--- src/rtl/uart_pkg.sv ---
// Shared definitions for the UART transmitter and receiver.
package uart_pkg;

    // Receiver/transmitter FSM encoding, also exported on the debug port.
    typedef enum logic [1:0] {
        IDLE  = 2'd0,
        START = 2'd1,
        DATA  = 2'd2,
        STOP  = 2'd3
    } uart_state_t;

    localparam int DATA_BITS        = 8;
    localparam int CLK_HZ           = 12_000_000;
    localparam int BAUD             = 9600;
    localparam int CLKS_PER_BIT_DEF = 1250;

    // Mid-bit offset in clocks, rounded down.
    function automatic int half_bit(input int clks_per_bit);
        return clks_per_bit / 2;
    endfunction

endpackage

--- src/rtl/uart_sync2.sv ---
// Generic two-flop synchronizer with a selectable reset value.
module uart_sync2 #(
    parameter logic RST_VAL = 1'b0
) (
    input  logic clk,
    input  logic rst,
    input  logic d,
    output logic q
);

    logic meta;

    // Two back-to-back flops to settle an asynchronous input.
    always_ff @(posedge clk) begin
        if (rst) begin
            meta <= RST_VAL;
            q    <= RST_VAL;
        end else begin
            meta <= d;
            q    <= meta;
        end
    end

endmodule

--- src/rtl/uart_rx.sv ---
// UART 8N1 receiver: mid-bit sampling, one-cycle data/error strobes.
module uart_rx
    import uart_pkg::*;
#(
    parameter int CLKS_PER_BIT = CLKS_PER_BIT_DEF
) (
    input  logic       clk,
    input  logic       rst,
    input  logic       rx,
    output logic [7:0] data_out,
    output logic       data_valid,
    output logic       frame_err,
    output logic       busy,
    output logic [1:0] state,
    output logic [3:0] bit_count
);

    localparam int CW   = $clog2(CLKS_PER_BIT);
    localparam int HALF = half_bit(CLKS_PER_BIT);

    localparam logic [CW-1:0] HALF_M1   = CW'(HALF - 1);
    localparam logic [CW-1:0] BIT_M1    = CW'(CLKS_PER_BIT - 1);
    localparam logic [3:0]    LAST_BIT  = 4'(DATA_BITS - 1);

    uart_state_t          st;
    logic [CW-1:0]        count;
    logic [DATA_BITS-1:0] shreg;
    logic                 rx_s;

    // Line idles high, so the synchronizer resets to 1 to avoid a false start.
    uart_sync2 #(.RST_VAL(1'b1)) u_sync (
        .clk (clk),
        .rst (rst),
        .d   (rx),
        .q   (rx_s)
    );

    // Receive FSM: start confirmation at mid-bit, then one sample per bit period.
    always_ff @(posedge clk) begin
        if (rst) begin
            st         <= IDLE;
            count      <= '0;
            bit_count  <= '0;
            shreg      <= '0;
            data_out   <= '0;
            data_valid <= 1'b0;
            frame_err  <= 1'b0;
        end else begin
            data_valid <= 1'b0;
            frame_err  <= 1'b0;
            case (st)
                IDLE: begin
                    count     <= '0;
                    bit_count <= '0;
                    if (!rx_s) begin
                        st <= START;
                    end
                end
                START: begin
                    if (count == HALF_M1) begin
                        count <= '0;
                        if (!rx_s) begin
                            st <= DATA;
                        end else begin
                            st <= IDLE;
                        end
                    end else begin
                        count <= count + 1'b1;
                    end
                end
                DATA: begin
                    if (count == BIT_M1) begin
                        count     <= '0;
                        shreg     <= {rx_s, shreg[DATA_BITS-1:1]};
                        bit_count <= bit_count + 4'd1;
                        if (bit_count == LAST_BIT) begin
                            st <= STOP;
                        end
                    end else begin
                        count <= count + 1'b1;
                    end
                end
                STOP: begin
                    // Returning at mid-stop-bit leaves half a bit to catch the next start edge.
                    if (count == BIT_M1) begin
                        count <= '0;
                        st    <= IDLE;
                        if (rx_s) begin
                            data_out   <= shreg;
                            data_valid <= 1'b1;
                        end else begin
                            frame_err  <= 1'b1;
                        end
                    end else begin
                        count <= count + 1'b1;
                    end
                end
                default: begin
                    st    <= IDLE;
                    count <= '0;
                end
            endcase
        end
    end

    assign state = st;
    assign busy  = (st != IDLE);

    // A frame ends either good or bad, never both.
    assert property (@(posedge clk) disable iff (rst) !(data_valid && frame_err));

endmodule

--- config.mk ---
export PLATFORM = ihp-sg13g2
export DESIGN_NAME = uart_rx
export DESIGN_NICKNAME = d
export VERILOG_FILES = /design/src/rtl/uart_pkg.sv /design/src/rtl/uart_sync2.sv /design/src/rtl/uart_rx.sv
export SDC_FILE = /design/constraint.sdc
export NUM_CORES = 1
export LEC_CHECK = 0
export BUFFER_PORTS_ARGS = -buffer_cell sg13g2_buf_2
export CELL_PAD_IN_SITES_DETAIL_PLACEMENT = 1
export CELL_PAD_IN_SITES_GLOBAL_PLACEMENT = 1
export CORE_UTILIZATION = 42
export DETAILED_ROUTE_END_ITERATION = 12
export GPL_ROUTABILITY_DRIVEN = 0
export HOLD_SLACK_MARGIN = 0.06
export PLACE_DENSITY_LB_ADDON = 0.3
export SETUP_SLACK_MARGIN = 0.15
export SYNTH_ARGS = -nofsm -noshare
export SYNTH_HDL_FRONTEND = slang
export SYNTH_HIERARCHICAL = 1
export SYNTH_SLANG_ARGS = --single-unit
--- constraint.sdc ---
create_clock -name clk -period 1.2 [get_ports clk]
set_clock_uncertainty 0.2 [all_clocks]
set_input_delay 0.12 -clock clk [delete_from_list [all_inputs] [get_ports clk]]
set_output_delay 0.12 -clock clk [all_outputs]
set_load 0.1 [all_outputs]
==> results of run 1 <==
==> placed cells by master, fill, tap and decap left out, drive strengths merged, types with 2 or more instances in the layout <==
cell / Yosys / layout
a21oi: 21 / 21
dlygate4sd3: 0 / 3
or3: 2 / 2
nor2: 13 / 13
or2: 3 / 3
nor3: 4 / 4
inv: 6 / 9
and3: 2 / 2
buf: 10 / 92
tiehi: 2 / 37
nor2b: 6 / 6
nand4: 10 / 10
nand3: 4 / 4
xor2: 3 / 3
and2: 2 / 2
dfrbpq: 37 / 37
mux2: 3 / 3
o21ai: 2 / 2
nand2: 37 / 37
nand2b: 14 / 14
xnor2: 7 / 7
==> logic make-up after synthesis <==
family	count (synthesis)
AO/OA/AOI/OAI	25
multiplexers	3
flip-flops	37
buffers and inverters	16
XOR/XNOR	10
AND/OR/NAND/NOR	100
other	2
==> layout make-up <==
| class | count | share of cell area, % |
|---|---|---|
| Tie cell | 37 | 5.71 |
| Inverter | 6 | 0.695 |
| Multi-Input combinational cell | 138 | 32.0 |
| Sequential cell | 37 | 38.9 |
| Clock inverter | 3 | 0.347 |
| Timing Repair Buffer | 82 | 19.0 |
| Clock buffer | 13 | 3.40 |
==> layer usage <==
metal	vias up	global-route usage (%)
Metal1	878	-
Metal2	775	19.0
Metal5	-	0
Metal4	0	0.183
Metal3	57	8.80
==> metrics by stage <==
| step | total power, mW | hold slack (ns) | cell area [sq um] |
|---|---|---|---|
| finish | 2.38 | 0.102 | 4700 |
| global placement | 1.75 | 0.0793 | 4040 |
| CTS | 2.39 | 0.0934 | 4590 |
| floorplan | 1.73 | 0.0252 | 3580 |
| detailed placement | 1.75 | 0.0852 | 4040 |
| global route | 2.46 | 0.112 | 4700 |
==> registers in the layout, indices dropped and copies added, names as in the netlist <==
register and flops:
data_out 8, u_sync/meta 1, bit_count 4, shreg 8
frame_err 1, data_valid 1, count 11, state 2
u_sync/q 1
==> power by group through the flow <==
stage	logic (mW)	clock network [mW]	registers, mW
after floorplan	0.0363	0	1.69
after global placement	0.0611	0	1.69
after detailed placement	0.0607	0	1.69
after CTS	0.0778	0.643	1.67
after global routing	0.0921	0.697	1.67
final	0.0841	0.625	1.67
==> worst register-to-register path, delay by kind of cell, from the launching register on <==
kind            cells  stage delay, ns
buf+inv             1            0.17
simple gates        4            0.59
compound gates      1            0.06
flops               1            0.20
==> repair_timing <==
action	4_1_cts	5_1_grt
hold buffers	3	0
resized for setup	45	22
hold endpoints to repair	6	0
setup endpoints to repair	36	38
setup buffers	10	2
pin swaps	36	30
==> final timing paths <==
kind,to,slack (ns),cells past startpoint
worst max-delay path,data_out[0]$_SDFFE_PP0P_,-0.15,6
worst min-delay path,u_sync/q$_SDFF_PP1_,0.10,1
worst max register to register,data_out[0]$_SDFFE_PP0P_,-0.15,6
worst min register to register,u_sync/q$_SDFF_PP1_,0.10,1
==> results by group, run 1 <==
Critical path
  • Start of the worst register-to-register path: count[0]$_SDFF_PP0_
  • Critical path arrival: about 1.2 ns
  • WP buf/inv: 1
  • Critical path, cell by cell: nor2b_2 -> nand4_1 -> nor3_2 -> buf_4 -> nand2b_1 -> a21oi_1
  • CP endpoint kind: flip-flop
  • Critical-path maximum fanout: 8
  • Delay-heaviest family, CP: simple AND/OR/NAND/NOR gates
  • CP Class: reg -> reg
  • CP required: ~1.1 ns
  • Critical Path Start: count[0]$_SDFF_PP0_
  • CP max stage cell: dfrbpq_2
  • Slowest cell delay on critical path: about 0.20 ns
  • Startpoint types: flip-flop

Floorplan
  • Tap cell count: 0
  • Die area: around 0.015 sq mm
  • Initial Utilization: ~45%
  • DIE WIDTH: 123 um
  • Core area: 0.00726 sq mm
  • DIE HEIGHT: between 100 and 150 um
  • # rows: 22
  • I/O pin cnt: 20

Route
  • Drt wl/cell: between 20 and 25 um
  • Metal3 wire length: 2790 um
  • Metal4 WL post-DR: around 400 um
  • Uppermost routed layer: Metal4
  • # DRC: 0
  • DRT Wirelength: roughly 7400 um
  • Vias/cell: roughly 5.4
  • Metal2 WL: 4180 um
  • First-pass DRT Iterations: 4
  • Via count: 1710
  • DR iter-0 viols: 110
  • ANT nets after route: 0

Global route
  • Initial antenna violation count: 0
  • First-pass GRT wire length: about 11000 um
  • All-Layer GR Usage: between 6 and 7%
  • GRT overflow: 0
  • Number of global-route vias before repair: around 1800
  • Pin count of the biggest net entering global routing: 9

Clock network
  • CTS Root Cell: buf_4
  • Worst skew pair latency: around 0.23 ns
  • Clock slew seen by the registers of the worst setup and hold paths: around 0.050 ns
  • Htree depth: 3
  • CTS sink count: 37
  • CTS Buffer Depth: 2
  • CTS buffer count: 9
  • CTS tree: done

Synthesis
  • Largest family of logic cells by synthesized area: simple AND/OR/NAND/NOR gates
  • Syn. warnings: 4
  • Synth Flop Type: dfrbpq_1
  • Synthesized area: approximately 0.0033 sq mm
  • Simple-gate share of the synthesized area: a little over a quarter
  • Post-synthesis mux area share: approximately 1.7%
  • Synth cell count leaders: dfrbpq_1 (37), nand2_1 (37), a21oi_1 (21)
  • Largest cells by area after synthesis: dfrbpq_1 (56%), nand2_1 (8.2%), a21oi_1 (5.8%)
  • Cell count after synthesis: just under 200
  • Area fraction of the dominant cell type after synthesis: 55.6%
  • Synth Register Bits: 37
  • Compound-cell area share of the yosys netlist: between 7 and 8%
  • Count of cell types in the netlist: 29
  • Area leader, netlist: dfrbpq_1
  • Register area share after synthesis: between 50% and 60%
  • Synthesized area per cell: between 15 and 20 sq um
  • Xor/xnor share of the synthesized area: 4.45%

Pwr
  • Sw Ratio: ~15%
  • Share of power burned in registers: approximately 70%
  • PD cells: ~510 mW/mm^2
  • Pint: just over 2 mW
  • P_leak: ~150 nW
  • Clock network power share: a little over a quarter
  • Peak supply drop: 0.00393 V
  • Net switching power: roughly 360 uW
  • Comb power frac: under 10%

Timing
  • Max-fanout violation count: 0
  • RSZ-0062 raised after global routing: true
  • Post-route worst setup slack: -0.145 ns
  • Rel. slew slack: between 90% and 100%
  • Final min period: approximately 1.3 ns
  • Least-Margin Pin Slew: about 0.22 ns
  • Fin. Hold Viols: 0
  • Final setup fails: 31
  • Pins over their slew limit: 0
  • Fmax: around 740 MHz
  • Period utilisation layout: 112%
  • Setup TNS: -2.71 ns

Place
  • Detailed Place HPWL: 4680 um
  • Dpl cells: 285
  • Pre-CTS setup slack: -0.0790 ns
  • Port buffer count: 19

Worst hold path
  • Min-delay worst type: reg -> reg
  • Min-delay src: u_sync/meta$_SDFF_PP1_

Finish
  • P&R area growth vs syn: 44.2%
  • Final net count: roughly 310
  • Multi-input logic area: roughly 0.0015 sq mm
  • N_diodes: 0
  • Finished Layout Cells: between 300 and 400
  • FF+latch area: around 0.0018 sq mm
  • Fillers: 496
  • Fin util: approximately 65%
  • Fraction of layout cells with a size suffix above 1: about 33%

Run
  • MaxCap Viol Count: 0

Status
  • Status: complete, but fails checks
  • Failing checks: negative setup slack
Note: power is estimated with default switching activity, not from simulation.
==> inputs of run 2 (changes only) <==
--- a/config.mk
+++ b/config.mk
@@ -8,6 +8,7 @@
 export BUFFER_PORTS_ARGS = -buffer_cell sg13g2_buf_2
 export CELL_PAD_IN_SITES_DETAIL_PLACEMENT = 1
 export CELL_PAD_IN_SITES_GLOBAL_PLACEMENT = 1
+export CORE_ASPECT_RATIO = 2
 export CORE_UTILIZATION = 42
 export DETAILED_ROUTE_END_ITERATION = 12
 export GPL_ROUTABILITY_DRIVEN = 0
==> run 2 against run 1 <==
  * The flow still finishes with violations (negative setup slack)
  * Sequential power is essentially flat
  * Combinational power shrank 4.3%
  * Cell count shrank 0.63%
  * Design area shrank 2.1%
  * Clock power is essentially flat
  * Count of clock-buffer cells in the layout is the same
  * Non-clock buffer count shrank 2
  * Routed wire length shrank 8.1%
  * Die area grew 2.5%
  * Setup slack gained 0.044 ns
==> results by group, run 2 (synthesis gave the netlist of run 1 again) <==
Clock network
  • Worst skew pair latency: 0.23 ns (about the same)
  • CTS Root Cell: buf_4
  • Htree depth: 3 (unchanged)
  • CTS buffer count: 9 (unchanged)
  • CTS tree: done
  • CTS sink count: 37 (unchanged)
  • CTS Buffer Depth: 2 (unchanged)
  • Clock slew seen by the registers of the worst setup and hold paths: 0.04 ns (about the same)

Critical path
  • Start of the worst register-to-register path: count[0]$_SDFF_PP0_
  • Delay-heaviest family, CP: simple AND/OR/NAND/NOR gates
  • CP required: 1.11 ns (about the same)
  • Startpoint types: flip-flop
  • WP buf/inv: 1 (unchanged)
  • CP Class: reg -> reg
  • Slowest cell delay on critical path: 0.20 ns (about the same)
  • Critical path arrival: 1.21 ns (-0.03 ns)
  • CP endpoint kind: flip-flop
  • Critical path, cell by cell: nor2b_2 -> nand4_1 -> nor3_2 -> buf_2 -> nand2b_1 -> a21oi_2
  • Critical Path Start: count[0]$_SDFF_PP0_
  • CP max stage cell: dfrbpq_2
  • Critical-path maximum fanout: 5 (-3)

Finish
  • FF+latch area: 0.00183 sq mm (+0.30%)
  • Multi-input logic area: 0.00151 sq mm (+0.48%)
  • Commonest non-fill, non-tap cell in the layout: buf_1
  • Design area: 0.00460 sq mm (-2.1%)
  • Largest Register: count
  • Number of flip-flops in the largest register: 11 (unchanged)
  • Final net count: 312 (-0.64%)
  • Finished Layout Cells: 314 (-0.63%)
  • N_diodes: 0 (unchanged)
  • P&R area growth vs syn: 41.2%
  • Most frequent cells in the layout: buf_1 (43), tiehi (37), buf_2 (31)
  • Largest registers: count: 11 flops, data_out: 8 flops, shreg: 8 flops
  • Fillers: 514 (+3.6%)
  • Fraction of layout cells with a size suffix above 1: 34.4% (+1.5 points)

Route
  • Via count: 1610 (-5.8%)
  • # DRC: 0 (unchanged)
  • Metal4 WL post-DR: 251 um (-37%)
  • DRT Wirelength: 6770 um (-8.1%)
  • Drt wl/cell: 21.6 um (-7.5%)
  • Metal3 wire length: 1960 um (-30%)
  • Metal2 WL: 4550 um (+9.0%)
  • ANT nets after route: 0 (unchanged)
  • DR iter-0 viols: 109 (-0.91%)
  • Vias/cell: 5.13 (-5.2%)
  • First-pass DRT Iterations: 4 (unchanged)

Floorplan
  • Die area: 0.0155 sq mm (+2.5%)
  • Initial Utilization: 43.5% (-1.3 points)
  • DIE HEIGHT: 160 um (+30%)
  • I/O pin cnt: 20 (unchanged)
  • Core area: 0.00749 sq mm (+3.1%)
  • DIE WIDTH: 97.3 um (-21%)
  • Tap cell count: 0 (unchanged)
  • # rows: 32 (+45%)

Global route
  • Metal4 GRT Util: 0% (-0.18 points)
  • All-Layer GR Usage: 6.48% (-0.18 points)
  • GRT overflow: 0 (unchanged)
  • Gr busiest metal: Metal2
  • Number of global-route vias before repair: 1601 (-11%)
  • Pin count of the biggest net entering global routing: 9 (unchanged)
  • Metal2 global-route usage: 20.5% (+1.5 points)
  • Initial antenna violation count: 0 (unchanged)
  • Grt Metal3 use: 7.05% (-1.8 points)
  • First-pass GRT wire length: 10600 um (-5.9%)

Timing
  • Setup TNS: -1.72 ns (+0.989 ns)
  • Pins over their slew limit: 0 (unchanged)
  • Fin. Hold Viols: 0 (unchanged)
  • Fmax: 769 MHz (+3.4%)
  • Max-fanout violation count: 0 (unchanged)
  • Rel. slew slack: 91.0% (-0.30 points)
  • Final min period: 1.30 ns (-0.0440 ns)
  • RSZ-0062 raised after global routing: true
  • Post-route worst setup slack: -0.101 ns (+0.0440 ns)
  • Least-Margin Pin Slew: 0.226 ns (+0.00747 ns)
  • Period utilisation layout: 108% (-3.7 points)
  • Final setup fails: 31 (unchanged)

Status
  • Status: complete, but fails checks
  • Failing checks: negative setup slack

Worst hold path
  • Min-delay worst type: in -> reg
  • Min-delay src: rst

Pwr
  • P_leak: 171 nW (+14%)
  • PD cells: 517 mW/mm^2 (+2.1%)
  • Peak supply drop: 0.00535 V (+36%)

Run
  • MaxCap Viol Count: 0 (unchanged)

Place
  • Detailed Place HPWL: 4780 um (+2.0%)
  • Port buffer count: 19 (unchanged)
  • Placement Cell Area: 0.00397 sq mm (-1.7%)
  • Dpl cells: 280 (-1.8%)
==> run 2: layer usage <==
| metal | part of all wire (%) | vias up |
|---|---|---|
| Metal1 | - | 871 |
| Metal2 | 67 | 698 |
| Metal3 | 29 | 41 |
| Metal4 | 3.7 | 0 |
| Metal5 | 0 | - |
==> run 2: layout make-up <==
type                       instances  share of cell area (%)
inverter                           6                   0.710
sequential                        37                    39.8
multi-input combinational        138                    32.8
tie                               37                    5.84
clock inverter                     3                   0.355
timing repair buffer              80                    17.0
clock buffer                      13                    3.47
==> run 2: what timing repair did <==
| item | in CTS | in global routing |
|---|---|---|
| setup buffers | 10 | 5 |
| hold buffers | 3 | 0 |
| endpoints found under the setup margin | 34 | 38 |
| pin swaps | 31 | 37 |
| resized for setup | 25 | 47 |
| gates cloned | 0 | 0 |
| endpoints found under the hold margin | 12 | 0 |
==> run 2: power by group <==
| group | switching (mW) | total [mW] | internal, mW |
|---|---|---|---|
| clock network | 0.308 | 0.628 | 0.320 |
| logic | 0.0505 | 0.0805 | 0.0299 |
| registers | 0.00314 | 1.67 | 1.67 |
==> run 2: final timing paths <==
kind	to	slack [ns]	depth (start not counted)
hold reg to reg	u_sync/q$_SDFF_PP1_	0.10	1
setup reg to reg	data_out[1]$_SDFFE_PP0P_	-0.10	6
hold / removal	state[1]$_SDFFE_PP0P_	0.08	3
setup / recovery	data_out[1]$_SDFFE_PP0P_	-0.10	6
==> run 2: metrics by stage <==
stage | hold slack (ns) | total power [mW] | setup slack [ns] | utilization, %
2_1_floorplan | 0.0252 | 1.73 | -0.199 | -
3_3_place_gp | 0.0809 | 1.75 | -0.101 | 53.0
3_5_place_dp | 0.0815 | 1.75 | -0.121 | 53.0
4_1_cts | 0.0994 | 2.39 | -0.0608 | 58.3
5_1_grt | 0.0831 | 2.46 | -0.166 | 61.4
6_report | 0.0841 | 2.38 | -0.101 | 61.4
==> run 2: worst reg2reg max path: stages, from the launching register on <==
cell and delay, ns:
dfrbpq_2 0.20, nor2b_2 0.12, nand4_1 0.18, nor3_2 0.18, buf_2 0.16, nand2b_1 0.09, a21oi_2 0.05
==> inputs of run 3 (changes only) <==
--- a/config.mk
+++ b/config.mk
@@ -8,12 +8,13 @@
 export BUFFER_PORTS_ARGS = -buffer_cell sg13g2_buf_2
 export CELL_PAD_IN_SITES_DETAIL_PLACEMENT = 1
 export CELL_PAD_IN_SITES_GLOBAL_PLACEMENT = 1
-export CORE_ASPECT_RATIO = 2
-export CORE_UTILIZATION = 42
+export CORE_UTILIZATION = 43
+export CTS_BUF_LIST = sg13g2_buf_8
 export DETAILED_ROUTE_END_ITERATION = 12
 export GPL_ROUTABILITY_DRIVEN = 0
 export HOLD_SLACK_MARGIN = 0.06
 export PLACE_DENSITY_LB_ADDON = 0.3
+export RECOVER_POWER = 100
 export SETUP_SLACK_MARGIN = 0.15
 export SYNTH_ARGS = -nofsm -noshare
 export SYNTH_HDL_FRONTEND = slang
==> run 3 against run 2 <==
  * The run still ends with negative setup slack unresolved
  * Die area down 4.0%
  * Critical path depth unchanged
  * Combinational power decreased by 14%
  * Total power rose by 12%
  * Utilization grew 2.5 points
  * Setup slack got worse by 0.034 ns
  * Sequential share of layout area increased by 0.087 points
  * First-iteration DRC count is 8.3% lower
  * Largest power group unchanged
==> results by group, run 3 (synthesis gave the netlist of run 1 again) <==
Status
  • Status: complete, but fails checks
  • Failing checks: negative setup slack

Route
  • Via count: 1699 (+5.5%)
  • ANT nets after route: 0 (unchanged)
  • DR iter-0 viols: 100 (-8.3%)
  • Metal2 WL: 4300 um (-5.5%)
  • First-pass DRT Iterations: 6 (+2)
  • # DRC: 0 (unchanged)
  • Metal3 wire length: 2890 um (+47%)
  • Vias/cell: 5.45 (+6.2%)
  • DRT Wirelength: 7440 um (+9.9%)
  • Metal4 WL post-DR: 244 um (-2.8%)
  • Drt wl/cell: 23.8 um (+11%)

Critical path
  • CP endpoint kind: flip-flop
  • Worst R2R Path Depth: 6 (unchanged)
  • Start of the worst register-to-register path: count[0]$_SDFF_PP0_
  • Critical-path maximum fanout: 4 (-1)
  • CP required: 1.04 ns (-0.07 ns)
  • Critical path, cell by cell: nor2b_2 -> and3_2 -> and4_2 -> buf_1 -> nand2_2 -> a21oi_1
  • CP max stage cell: and4_2
  • Startpoint types: flip-flop
  • R2R Path End: shreg[6]$_SDFFE_PP0P_
  • Critical path arrival: 1.17 ns (-0.04 ns)
  • Slowest cell delay on critical path: 0.25 ns (+0.05 ns)
  • Flop-to-flop setup slack: -0.13 ns (-0.03 ns)
  • CP Class: reg -> reg

Place
  • Pre-CTS setup slack: -0.0975 ns (+0.0235 ns)
  • Dpl cells: 277 (-1.1%)
  • Port buffer count: 19 (unchanged)
  • Placement Cell Area: 0.00394 sq mm (-0.69%)
  • Detailed Place HPWL: 4500 um (-5.9%)

Timing
  • Post-route worst setup slack: -0.135 ns (-0.0337 ns)
  • Fin. Hold Viols: 0 (unchanged)
  • Hold_ws: 0.0926 ns (+0.00856 ns)
  • Final min period: 1.33 ns (+0.0337 ns)
  • Fmax: 749 MHz (-2.5%)
  • Least-Margin Pin Slew: 0.429 ns (+0.203 ns)
  • Pins over their slew limit: 0 (unchanged)
  • Final setup fails: 30 (-3.2%)
  • RSZ-0062 raised after global routing: true
  • Setup TNS: -2.56 ns (-0.841 ns)
  • Rel. slew slack: 82.9% (-8.1 points)
  • Period utilisation layout: 111% (+2.8 points)
  • Max-fanout violation count: 0 (unchanged)

Floorplan
  • Core area: 0.00719 sq mm (-4.1%)
  • Tap cell count: 0 (unchanged)
  • Die area: 0.0149 sq mm (-4.0%)
  • # rows: 22 (-31%)
  • Initial Utilization: 45.4% (+1.8 points)
  • I/O pin cnt: 20 (unchanged)
  • DIE WIDTH: 122 um (+25%)
  • DIE HEIGHT: 122 um (-24%)

Clock network
  • Worst skew pair latency: 0.17 ns (-0.06 ns)
  • CTS tree: done
  • Htree depth: 3 (unchanged)
  • CTS buffer count: 9 (unchanged)
  • CTS sink count: 37 (unchanged)
  • CTS Buffer Depth: 2 (unchanged)
  • CTS Root Cell: buf_8
  • Clock slew seen by the registers of the worst setup and hold paths: 0.03 ns (about the same)

Finish
  • Fraction of layout cells with a size suffix above 1: 28.5% (-5.9 points)
  • Number of flip-flops in the largest register: 11 (unchanged)
  • Final net count: 310 (-0.64%)
  • Largest Register: count
  • Commonest non-fill, non-tap cell in the layout: buf_1
  • N_diodes: 0 (unchanged)
  • Finished Layout Cells: 312 (-0.64%)
  • Largest registers: count: 11 flops, data_out: 8 flops, shreg: 8 flops
  • Most frequent cells in the layout: buf_1 (55), tiehi (37), dfrbpq_1 (25)
  • Fin util: 64.0% (+2.5 points)
  • P&R area growth vs syn: 41.0%
  • Design area: 0.00460 sq mm (-0.12%)

Global route
  • First-pass GRT wire length: 10400 um (-1.6%)
  • Number of global-route vias before repair: 1705 (+6.5%)
  • Initial antenna violation count: 0 (unchanged)
  • Pin count of the biggest net entering global routing: 9 (unchanged)
  • GRT overflow: 0 (unchanged)
  • All-Layer GR Usage: 6.45% (-0.030 points)

Pwr
  • Peak supply drop: 0.00645 V (+20%)
  • PD cells: 581 mW/mm^2 (+12%)
  • Total Power: 2.67 mW (+12%)
  • P_leak: 151 nW (-11%)

Worst hold path
  • Hold path cells: 1 (-2)
  • Min-delay worst type: reg -> reg
  • Min-delay src: u_sync/meta$_SDFF_PP1_
  • Worst Hold End: u_sync/q$_SDFF_PP1_

Run
  • MaxCap Viol Count: 0 (unchanged)
[run 3: cell types whose count changed in the layout (fill, tap and decap cells not counted), moves of 2 or more]
| cell | before | now |
|---|---|---|
| a21oi_1 | 10 | 14 |
| a21oi_2 | 11 | 7 |
| buf_1 | 43 | 55 |
| buf_2 | 31 | 14 |
| buf_4 | 11 | 1 |
| buf_8 | 4 | 15 |
| inv_1 | 9 | 13 |
| nand2_1 | 14 | 16 |
| nand2_2 | 23 | 21 |
[run 3: cell type report]
| cell class | instances | area [sq um] |
|---|---|---|
| Timing Repair Buffer | 78 | 715 |
| Clock inverter | 7 | 38.1 |
| Multi-Input combinational cell | 138 | 1500 |
| Fill cell | 479 | 2590 |
| Clock buffer | 9 | 212 |
| Sequential cell | 37 | 1830 |
| Tie cell | 37 | 269 |
| Inverter | 6 | 32.7 |
[run 3: how the worst max path moves through the flow]
stage,from,endpoint,slack [ns],cells past startpoint
after floorplan,state[1]$_SDFFE_PP0P_,count[5]$_SDFF_PP0_,-0.20,5
after global placement,count[6]$_SDFF_PP0_,bit_count[2]$_SDFFE_PP0P_,-0.06,6
after detailed placement,count[6]$_SDFF_PP0_,shreg[3]$_SDFFE_PP0P_,-0.1,5
after CTS,count[3]$_SDFF_PP0_,shreg[2]$_SDFFE_PP0P_,-0.07,5
after global routing,count[0]$_SDFF_PP0_,data_out[7]$_SDFFE_PP0P_,-0.20,7
final,count[0]$_SDFF_PP0_,shreg[6]$_SDFFE_PP0P_,-0.13,6
[run 3: layer usage]
layer,track usage [%],up-vias,part of all wire [%]
Metal5,0,-,0
Metal4,0,0,3.3
Metal3,9.48,35,39
Metal2,17.2,795,58
Metal1,-,869,-
[run 3: what timing repair did]
action | 4_1_cts | 5_1_grt
cloned | 0 | 0
gates resized for setup | 23 | 41
hold buffers | 2 | 0
setup buffers | 7 | 10
hold endpoints to repair | 5 | 0
pin swaps | 31 | 27
setup endpoints to repair | 35 | 36
[run 3: where the power goes]
| part | internal [mW] | switching (mW) |
|---|---|---|
| sequential | 1.67 | 0.00388 |
| combinational | 0.0200 | 0.0496 |
| clock | 0.568 | 0.355 |
[run 3: worst max-delay path: cells and delay by family (launching register included)]
kind,cells,cell delay [ns]
DFF,1,0.20
AOI/OAI and AO/OA,1,0.08
and+or+nand+nor,4,0.62
buffers and inverters,1,0.11
